$ cat config.mk
export PLATFORM = ihp-sg13g2
export DESIGN_NAME = sample_rate_divider
export DESIGN_NICKNAME = d
export VERILOG_FILES = /design/src/rtl/sample_rate_divider_pkg.sv /design/src/rtl/sample_rate_divider_reload_down_counter.sv /design/src/rtl/sample_rate_divider.sv
export SDC_FILE = /design/constraint.sdc
export NUM_CORES = 1
export LEC_CHECK = 0
export ABC_CLOCK_PERIOD_IN_PS = 1650
export BUFFER_PORTS_ARGS = -buffer_cell sg13g2_buf_2
export CAP_MARGIN = 10
export CELL_PAD_IN_SITES_DETAIL_PLACEMENT = 0
export CELL_PAD_IN_SITES_GLOBAL_PLACEMENT = 1
export CORE_ASPECT_RATIO = 2
export CORE_MARGIN = 20
export CORE_UTILIZATION = 44
export CTS_CLUSTER_DIAMETER = 30
export CTS_CLUSTER_SIZE = 4
export DETAILED_ROUTE_END_ITERATION = 7
export GPL_TIMING_DRIVEN = 0
export PLACE_DENSITY_LB_ADDON = 0.1
export SYNTH_ARGS = -nofsm -noshare
export SYNTH_HDL_FRONTEND = slang
export SYNTH_SLANG_ARGS = --single-unit
$ cat constraint.sdc
create_clock -name clock -period 1.65 [get_ports clock]
set_input_delay 0.33 -clock clock [delete_from_list [all_inputs] [get_ports clock]]
set_output_delay 0.33 -clock clock [all_outputs]
set_load 0.005 [all_outputs]
$ cat src/rtl/sample_rate_divider_pkg.sv
// Shared sniffer constants: default probe/divider widths, core clock rate, counter op codes.
// Latency: n/a (package only).
// Backpressure: n/a (package only).
package sample_rate_divider_pkg;

    // Default width of a captured probe word.
    localparam int SNIFFER_DATA_WIDTH = 32;

    // Default width of the divider register and its down-counter.
    localparam int SNIFFER_DIV_WIDTH  = 24;

    // Core clock frequency feeding the whole sniffer.
    localparam int CORE_CLK_HZ        = 100_000_000;

    // Operation applied to the reload down-counter in a given cycle.
    //   CNT_HOLD   : nothing changes
    //   CNT_LOAD   : new divisor captured, count restarts from zero
    //   CNT_RELOAD : sample taken, count reloaded from the divisor
    //   CNT_DEC    : valid word consumed mid-period, count steps down
    typedef enum logic [1:0] {
        CNT_HOLD   = 2'd0,
        CNT_LOAD   = 2'd1,
        CNT_RELOAD = 2'd2,
        CNT_DEC    = 2'd3
    } cnt_op_e;

endpackage : sample_rate_divider_pkg

$ cat src/rtl/sample_rate_divider_reload_down_counter.sv
// Divisor register plus saturating down-counter with load/reload/decrement and zero flag.
// Latency: one clock from op to updated count/divisor.
// Backpressure: none; the op input is acted on every cycle.
module reload_down_counter
    import sample_rate_divider_pkg::*;
#(
    parameter int WIDTH = SNIFFER_DIV_WIDTH
) (
    input  logic             clock,
    input  logic             reset,
    input  cnt_op_e          op,
    input  logic [WIDTH-1:0] load_value,
    output logic [WIDTH-1:0] div_reg,
    output logic [WIDTH-1:0] count,
    output logic             zero,
    output logic             half_hit
);

    localparam logic [WIDTH-1:0] ONE = {{(WIDTH-1){1'b0}}, 1'b1};

    // Value the count takes on a decrement; only used when count is non-zero.
    logic [WIDTH-1:0] count_dec;

    // Zero flag, decremented value and "next decrement lands on the half point" flag.
    always_comb begin
        zero      = (count == '0);
        count_dec = count - ONE;
        half_hit  = (count_dec == (div_reg >> 1));
    end

    // Divisor and counter state; the count never wraps below zero.
    always_ff @(posedge clock) begin
        if (reset) begin
            div_reg <= '0;
            count   <= '0;
        end else begin
            case (op)
                CNT_LOAD: begin
                    div_reg <= load_value;
                    count   <= '0;
                end
                CNT_RELOAD: begin
                    count <= div_reg;
                end
                CNT_DEC: begin
                    if (!zero) begin
                        count <= count_dec;
                    end
                end
                default: begin
                    count <= count;
                end
            endcase
        end
    end

endmodule : reload_down_counter

$ cat src/rtl/sample_rate_divider.sv
// Decimates a probe stream: keeps one valid word out of every (divisor+1), with a ~50% duty marker.
// Latency: one clock from in_data to sample_data/sample_valid.
// Backpressure: none; in_valid words are always accepted, decimation is only the sample_valid enable.
module sample_rate_divider
    import sample_rate_divider_pkg::*;
#(
    parameter int DATA_WIDTH = SNIFFER_DATA_WIDTH,
    parameter int DIV_WIDTH  = SNIFFER_DIV_WIDTH
) (
    input  logic                  clock,
    input  logic                  reset,
    input  logic                  set_divider,
    input  logic [DIV_WIDTH-1:0]  divider_in,
    input  logic                  in_valid,
    input  logic [DATA_WIDTH-1:0] in_data,
    output logic                  sample_valid,
    output logic [DATA_WIDTH-1:0] sample_data,
    output logic                  ready50
);

    cnt_op_e              cnt_op;
    logic [DIV_WIDTH-1:0] div_reg;
    logic [DIV_WIDTH-1:0] count;
    logic                 cnt_zero;
    logic                 cnt_half_hit;

    reload_down_counter #(
        .WIDTH (DIV_WIDTH)
    ) u_counter (
        .clock      (clock),
        .reset      (reset),
        .op         (cnt_op),
        .load_value (divider_in),
        .div_reg    (div_reg),
        .count      (count),
        .zero       (cnt_zero),
        .half_hit   (cnt_half_hit)
    );

    // Choose this cycle's counter op: a divisor load aborts any period in flight
    // and swallows a coincident valid word; otherwise a valid word either samples
    // (count exhausted) or steps the count down.
    always_comb begin
        cnt_op = CNT_HOLD;
        if (set_divider) begin
            cnt_op = CNT_LOAD;
        end else if (in_valid) begin
            cnt_op = cnt_zero ? CNT_RELOAD : CNT_DEC;
        end
    end

    // Output strobe, held sample word and duty marker, driven from the chosen op.
    always_ff @(posedge clock) begin
        if (reset) begin
            sample_valid <= 1'b0;
            sample_data  <= '0;
            ready50      <= 1'b0;
        end else begin
            sample_valid <= 1'b0;
            case (cnt_op)
                CNT_LOAD: begin
                    ready50 <= 1'b0;
                end
                CNT_RELOAD: begin
                    sample_valid <= 1'b1;
                    sample_data  <= in_data;
                    // With divide-by-1 there is no mid-period drop point, so the
                    // marker toggles per sample instead to keep ~50% duty.
                    ready50      <= (div_reg != '0) ? 1'b1 : ~ready50;
                end
                CNT_DEC: begin
                    if (cnt_half_hit) begin
                        ready50 <= 1'b0;
                    end
                end
                default: begin
                    ready50 <= ready50;
                end
            endcase
        end
    end

    // Counter value is only observed through the zero/half flags at this level.
    logic unused_count;
    assign unused_count = ^count;

endmodule : sample_rate_divider

==> flow_summary.yaml, run 1 <==
power_and_ir_drop:
  p_int_mw: 6.68
  seqPwrFrac_pct: 33.9
  power_density_nw_per_um2: 753
  irDropWorstVdd_mv: 14.6
  pwr-share-comb_pct: 43.6
  switchingPower_mw: 3.02
  p_total_mw: 9.70
  p_sw_share_pct: 31.1
  clkPwrFrac_pct: 22.4
  leakage_nw: 519
worst_setup_path:
  crit_slowest_cell: "or4_1"
  path_class: "flip-flop to flip-flop"
  critical-path-top-delay-family: "simple AND/OR/NAND/NOR gates"
  arrival_ns: 1.90
  path_buf_inv: 5
  end_kind: "flip-flop"
  crit_path_max_incr_delay_ns: 0.20
  crit_required_ns: 1.83
  cp_cell_sequence: "buf_2 > buf_8 > nor3_2 > nand4_1 > buf_1 > or4_1 > nor3_2 > buf_8 > buf_16 > a22oi_1 > o21ai_1 > nor2b_2"
  worst_setup_path_start_kind: "flip-flop"
  crit_fanout: 8
logic_synthesis:
  yosysWarnings: 1
  yosys.area_share.simple_pct: 28.9
  avgSynthCellArea_um2: 14.7
  synth_comb_area_leader: "simple AND/OR/NAND/NOR gates"
  syn_area_um2: 8990
  syn_inst: 611
  synth-compound-area-share_pct: 15.3
  synth-seq-cells: 82
  ys_seq_area_share_pct: 44.7
  synth_xor_area_share_pct: 2.91
  ys_types: 33
  synth.mux.area_fraction_pct: 0.808
floorplanning:
  die_w_um: 141
  num_tap_cells: 0
  die_area_um2: 34200
  core_region_area_um2: 19800
  initial_core_util_pct: 45.4
  pin_count: 94
  row_count: 52
  die_height_um: 242
sta:
  finalCritPeriodShare_pct: 104
  fanout_violations: 1
  layout_setup_ws_ns: -0.0727
  period_minus_slack_ns: 1.72
  worstMarginPinSlew_ns: 0.294
  grt_setup_unrepaired: "true"
  clock.fmax_mhz: 580
  relSlewSlack_pct: 88.3
  whs_ns: 0.193
  hold_violations: 0
  fin_setup_tns_ns: -0.527
  drv_slew: 0
  finalSetupViolations: 27
  finalClockSkew_ns: 0.0115
drt:
  wirelength_mm: 25.7
  first_pass_iters: 4
  first_iter_violations: 391
  routedWlPerCell_um: 28.6
  vias: 5427
  final_antenna_net_count: 0
  routed_via_density: 6.02
  drc: 0
placed_design:
  placed_cell_area_um2: 10700
  dp_hpwl_mm: 19.6
  dp.cells: 819
  gp_congestion: 0.557
  io_buffers: 90
final_layout:
  syn2layout_area_growth_pct: 43.2
  fillers: 1064
  layout-drive-gt1-share_pct: 28.4
  final_cells: 901
  layout.nets: 949
  diodes: 0
  largest_reg_flops: 32
  fin_area_um2: 12900
clock_network:
  cts_tree: "done"
  h-tree-depth: 4
  cts_hold_buffers: 0
  cts_made_buffers: 17
  clk_latency_ns: 0.30
  clock_path_buffers: 2
  cts.sinks: 82
  ctsRootBufferMaster: "buf_8"
  clk_pin_slew_ns: 0.03
global_routing:
  grt_start_max_net_pins: 17
  grt-ovfl-total: 0
  grt_pass1_wl_mm: 37.6
  grtUsageTotal_pct: 10.4
  antenna_found_initial: 0
  grt_pass1_vias: 5227
status:
  run_status: "finished, violations left"
  violations: "max-fanout violations, negative setup slack"
run:
  cap_violations: 0
hold_path:
  hold_path.class: "primary input to flip-flop"
==> stage by stage <==
step | utilization, % | setup slack [ns]
CTS | 62.5 | -0.0889
finish | 65.0 | -0.0727
detailed placement | 53.8 | -0.679
global route | 65.0 | -0.132
global placement | 52.4 | -0.138
floorplan | - | 0.165
==> metal layers <==
metal   part of all wire (%)  global-route usage [%]  routed length [um]
Metal2                    52                    28.2               13300
Metal3                    36                    12.9                9260
Metal4                    12                    2.44                3150
Metal5                  0.16                       0                  40
==> power groups by stage <==
| stage | registers [mW] | logic, mW | clock network, mW |
|---|---|---|---|
| final | 3.29 | 4.23 | 2.18 |
| after global routing | 3.31 | 4.49 | 2.29 |
| after CTS | 3.27 | 3.74 | 2.20 |
| after detailed placement | 3.28 | 2.92 | 0 |
| after global placement | 3.27 | 2.79 | 0 |
| after floorplan | 3.24 | 2.08 | 0 |
==> path summary, 6_finish.rpt <==
kind	from	endpoint	slack [ns]	depth (start not counted)
worst min register to register	sample_data[11]$_SDFFE_PP0P_	sample_data[11]$_SDFFE_PP0P_	0.29	2
worst max register to register	u_counter.count[3]$_SDFFE_PP0P_	u_counter.count[8]$_SDFFE_PP0P_	-0.07	12
worst max-delay path	u_counter.count[3]$_SDFFE_PP0P_	u_counter.count[8]$_SDFFE_PP0P_	-0.07	12
worst min-delay path	in_data[10]	sample_data[10]$_SDFFE_PP0P_	0.19	3
==> synth_stat cells <==
| master | count | share of area [%] |
|---|---|---|
| buf_8 | 6 | 1.6 |
| or3_1 | 6 | 0.85 |
| nor2_1 | 30 | 2.4 |
| xor2_1 | 4 | 0.65 |
| nor2_2 | 1 | 0.12 |
| nor4_1 | 13 | 1.6 |
| nor3_2 | 7 | 1.3 |
| inv_1 | 13 | 0.79 |
| or4_1 | 2 | 0.32 |
| buf_1 | 30 | 2.4 |
| nand3b_1 | 2 | 0.28 |
| or2_1 | 17 | 1.7 |
| dfrbpq_1 | 82 | 45 |
| nor3_1 | 19 | 1.9 |
| buf_2 | 12 | 1.2 |
| and2_1 | 10 | 1.0 |
| a21oi_1 | 85 | 8.6 |
| xnor2_1 | 14 | 2.3 |
| nor4_2 | 4 | 0.97 |
| a22oi_1 | 17 | 2.1 |
| mux2_1 | 4 | 0.81 |
| nand2b_1 | 37 | 3.7 |
| nand3_1 | 8 | 0.81 |
| nor2b_1 | 8 | 0.81 |
| tiehi | 1 | 0.081 |
| and3_1 | 2 | 0.28 |
| a21o_1 | 4 | 0.57 |
| buf_4 | 8 | 1.3 |
| nand2_1 | 116 | 9.4 |
| a221oi_1 | 5 | 0.81 |
| and4_1 | 2 | 0.32 |
| o21ai_1 | 33 | 3.3 |
| nand4_1 | 9 | 1.1 |
==> repair_timing <==
item	CTS	global route
setup buffers	39	24
hold endpoints to repair	0	0
pin swaps	56	48
setup endpoints to repair	57	56
gates cloned	0	0
gates resized for setup	93	73
==> worst register-to-register path, stage by stage (launching register included) <==
cell and delay (ns):
dfrbpq_1 0.17, buf_2 0.08, buf_8 0.08, nor3_2 0.14
nand4_1 0.16, buf_1 0.11, or4_1 0.20, nor3_2 0.15
buf_8 0.13, buf_16 0.07, a22oi_1 0.07, o21ai_1 0.12
nor2b_2 0.13
==> layout make-up <==
| type | count | area, um2 | area share (%) |
|---|---|---|---|
| timing repair buffer | 185 | 2020 | 15.7 |
| multi-input combinational | 459 | 4700 | 36.5 |
| inverter | 13 | 70.8 | 0.550 |
| sequential | 82 | 4030 | 31.3 |
| clock buffer | 17 | 749 | 5.82 |
| tie | 82 | 595 | 4.62 |
| clock inverter | 14 | 76.2 | 0.592 |
| buffer | 49 | 630 | 4.89 |
==> layout by cell type, fill, tap and decap left out, types with 4 or more instances in the layout <==
cell type | netlist | layout
and2_1 | 10 | 10
buf_16 | 0 | 28
mux2_1 | 4 | 4
nand4_1 | 9 | 9
dfrbpq_1 | 82 | 74
nand2_2 | 0 | 29
buf_1 | 30 | 91
a21oi_2 | 0 | 34
a22oi_1 | 17 | 17
nand3_1 | 8 | 8
nor2b_1 | 8 | 6
nand2_1 | 116 | 87
a21oi_1 | 85 | 51
tiehi | 1 | 82
inv_1 | 13 | 27
or2_1 | 17 | 17
o21ai_1 | 33 | 33
nor4_1 | 13 | 8
xnor2_1 | 14 | 14
nor2_1 | 30 | 29
nor3_2 | 7 | 12
or3_1 | 6 | 6
nor4_2 | 4 | 9
a221oi_1 | 5 | 5
buf_8 | 6 | 16
a21o_1 | 4 | 4
nor3_1 | 19 | 14
buf_2 | 12 | 109
nand2b_1 | 37 | 37
buf_4 | 8 | 7
xor2_1 | 4 | 4
dfrbpq_2 | 0 | 8
==> kinds of logic after synthesis <==
| logic type | after synthesis |
|---|---|
| xor gates and xnor gates | 18 |
| buffers and inverters | 69 |
| muxes | 4 |
| and+or+nand+nor | 293 |
| DFF | 82 |
| AOI/OAI and AO/OA | 144 |
| other | 1 |
No activity file was read; power rests on OpenSTA's default activity.
==> inputs of run 2 (changes only) <==
--- a/config.mk
+++ b/config.mk
@@ -10,7 +10,6 @@
 export CAP_MARGIN = 10
 export CELL_PAD_IN_SITES_DETAIL_PLACEMENT = 0
 export CELL_PAD_IN_SITES_GLOBAL_PLACEMENT = 1
-export CORE_ASPECT_RATIO = 2
 export CORE_MARGIN = 20
 export CORE_UTILIZATION = 44
 export CTS_CLUSTER_DIAMETER = 30
==> flow_summary.yaml, run 2 (synthesis results as in run 1) <==
status:
  run_status: "finished, violations left"
  violations: "max-fanout violations, negative setup slack"
drt:
  drc: 0
  wl_metal2_mm: 12.1
  wirelength_mm: 23.2
  first_iter_violations: 275
  first_pass_iters: 4
  final_antenna_net_count: 0
  metal4_length_um: 991
  routedWlPerCell_um: 26.1
  vias: 5006
  routed_via_density: 5.64
  routed-wl-metal3_mm: 10.1
final_layout:
  layout.area.seq_um2: 4020
  fin_util_pct: 64.0
  final_cells: 888
  layout-drive-gt1-share_pct: 28.2
  layout.nets: 936
  fillers: 1049
  layout_common_cells: "buf_2 (107), nand2_1 (86), tiehi (82)"
  multiInputGateArea_um2: 4680
  layout_commonest_cell: "buf_2"
  largest_reg_flops: 32
  syn2layout_area_growth_pct: 42.0
  diodes: 0
sta:
  clock.fmax_mhz: 599
  relSlewSlack_pct: 85.6
  finalClockSkew_ns: 0.00803
  fanout_violations: 1
  finalCritPeriodShare_pct: 101
  layout_setup_ws_ns: -0.0207
  fin_setup_tns_ns: -0.0207
  drv_slew: 0
  grt_setup_unrepaired: "true"
  finalSetupViolations: 1
  worstMarginPinSlew_ns: 0.360
  hold_violations: 0
  period_minus_slack_ns: 1.67
  whs_ns: 0.201
worst_setup_path:
  worst_setup_path_start_kind: "flip-flop"
  path_class: "flip-flop to flip-flop"
  r2r_setup_slack_ns: -0.02
  r2r-end: "ready50$_SDFFE_PP0P_"
  cp_cell_sequence: "buf_1 > or2_1 > nor3_1 > buf_2 > mux2_1 > o21ai_1 > nand4_1 > nor4_2 > o21ai_1"
  crit_fanout: 7
  crit_path_max_incr_delay_ns: 0.22
  crit_required_ns: 1.82
  end_kind: "flip-flop"
  cp_common_cell: "o21ai_1"
  r2r_cells: 9
  worstReg2RegStart: "u_counter.count[7]$_SDFFE_PP0P_"
  arrival_ns: 1.84
  crit_slowest_cell: "nand4_1"
floorplanning:
  pin_count: 94
  die_w_um: 183
  row_count: 37
  core_region_area_um2: 19900
  initial_core_util_pct: 45.1
  die_height_um: 183
  die_area_um2: 33500
  num_tap_cells: 0
power_and_ir_drop:
  leakage_nw: 536
  irDropWorstVdd_mv: 15.0
  power_density_nw_per_um2: 743
global_routing:
  grt_pass1_vias: 5233
  antenna_found_initial: 0
  grt_pass1_wl_mm: 35.9
  grt-ovfl-total: 0
  grt_start_max_net_pins: 17
  grtUsageTotal_pct: 9.49
hold_path:
  hold_start: "in_data[10]"
  hold_end: "sample_data[10]$_SDFFE_PP0P_"
  hold-path-cell-count: 3
  hold_path.class: "primary input to flip-flop"
clock_network:
  cts_made_buffers: 17
  clk_latency_ns: 0.30
  h-tree-depth: 4
  clock_path_buffers: 2
  cts_tree: "done"
  clk_pin_slew_ns: 0.03
  cts.sinks: 82
  ctsRootBufferMaster: "buf_8"
placed_design:
  io_buffers: 90
  dp.cells: 819
  dp_hpwl_mm: 17.5
  gp_congestion: 0.530
run:
  cap_violations: 0
run 2: changes by cell type in the layout (fill, tap and decap cells not counted), moves of 2 or more:
cell and change:
dfrbpq_1 +4, nor2b_1 +2, nor2b_2 -2, buf_8 -3
buf_2 -2, dfrbpq_2 -4, buf_4 +3, nor3_2 -2
nor3_1 +2, buf_1 -12
run 2: layout make-up:
cell class | instances | share of cell area, %
Buffer | 50 | 4.99
Clock buffer | 17 | 5.87
Clock inverter | 14 | 0.597
Inverter | 13 | 0.555
Multi-Input combinational cell | 459 | 36.7
Sequential cell | 82 | 31.5
Tie cell | 82 | 4.66
Timing Repair Buffer | 171 | 15.1
run 2: metal layers:
metal / vias up / GRT usage, % / share of wire, %
Metal5: - / 0 / 0.043
Metal4: 2 / 0.108 / 4.3
Metal3: 158 / 15.2 / 44
Metal2: 2237 / 23.6 / 52
Metal1: 2609 / - / -
run 2: how the worst max path moves through the flow:
stage                     cells after the start                            start                               end  slack [ns]
after floorplan                              11  u_counter.count[8]$_SDFFE_PP0P_  u_counter.count[19]$_SDFFE_PP0P_        0.16
after global placement                       10  u_counter.count[8]$_SDFFE_PP0P_   u_counter.count[9]$_SDFFE_PP0P_       -0.14
after detailed placement                     14  u_counter.count[8]$_SDFFE_PP0P_      sample_data[31]$_SDFFE_PP0P_       -0.71
after CTS                                    12  u_counter.count[0]$_SDFFE_PP0P_  u_counter.count[19]$_SDFFE_PP0P_       -0.09
after global routing                          9  u_counter.count[1]$_SDFFE_PP0P_              ready50$_SDFFE_PP0P_       -0.12
final                                         9  u_counter.count[7]$_SDFFE_PP0P_              ready50$_SDFFE_PP0P_       -0.02
run 2: where the power goes:
| part | switching, mW | internal [mW] | total [mW] |
|---|---|---|---|
| Combinational | 2.01 | 2.05 | 4.06 |
| Sequential | 0.163 | 3.11 | 3.27 |
| Clock | 0.677 | 1.48 | 2.15 |
| Total | 2.85 | 6.63 | 9.48 |
run 2: through the flow:
stage | instance area (um2) | worst slack, ns | total power [mW]
4_1_cts | 12500 | -0.0948 | 9.22
3_3_place_gp | 10400 | -0.140 | 6.00
6_report | 12800 | -0.0207 | 9.48
5_1_grt | 12800 | -0.122 | 9.90
2_1_floorplan | 9570 | 0.165 | 5.32
3_5_place_dp | 10700 | -0.712 | 6.13
run 2: critical path: cells and delay by family, from the launching register on:
| kind | cells | cell delay [ns] |
|---|---|---|
| AO/OA/AOI/OAI | 2 | 0.27 |
| buffers and inverters | 2 | 0.26 |
| flip-flops | 1 | 0.17 |
| multiplexers | 1 | 0.16 |
| AND/OR/NAND/NOR | 4 | 0.69 |
run 2: timing repair:
| item | in CTS | in global routing |
|---|---|---|
| pin swaps | 64 | 54 |
| hold buffers | 0 | 0 |
| endpoints found under the setup margin | 57 | 55 |
| setup buffers | 42 | 13 |
| resized for setup | 107 | 53 |
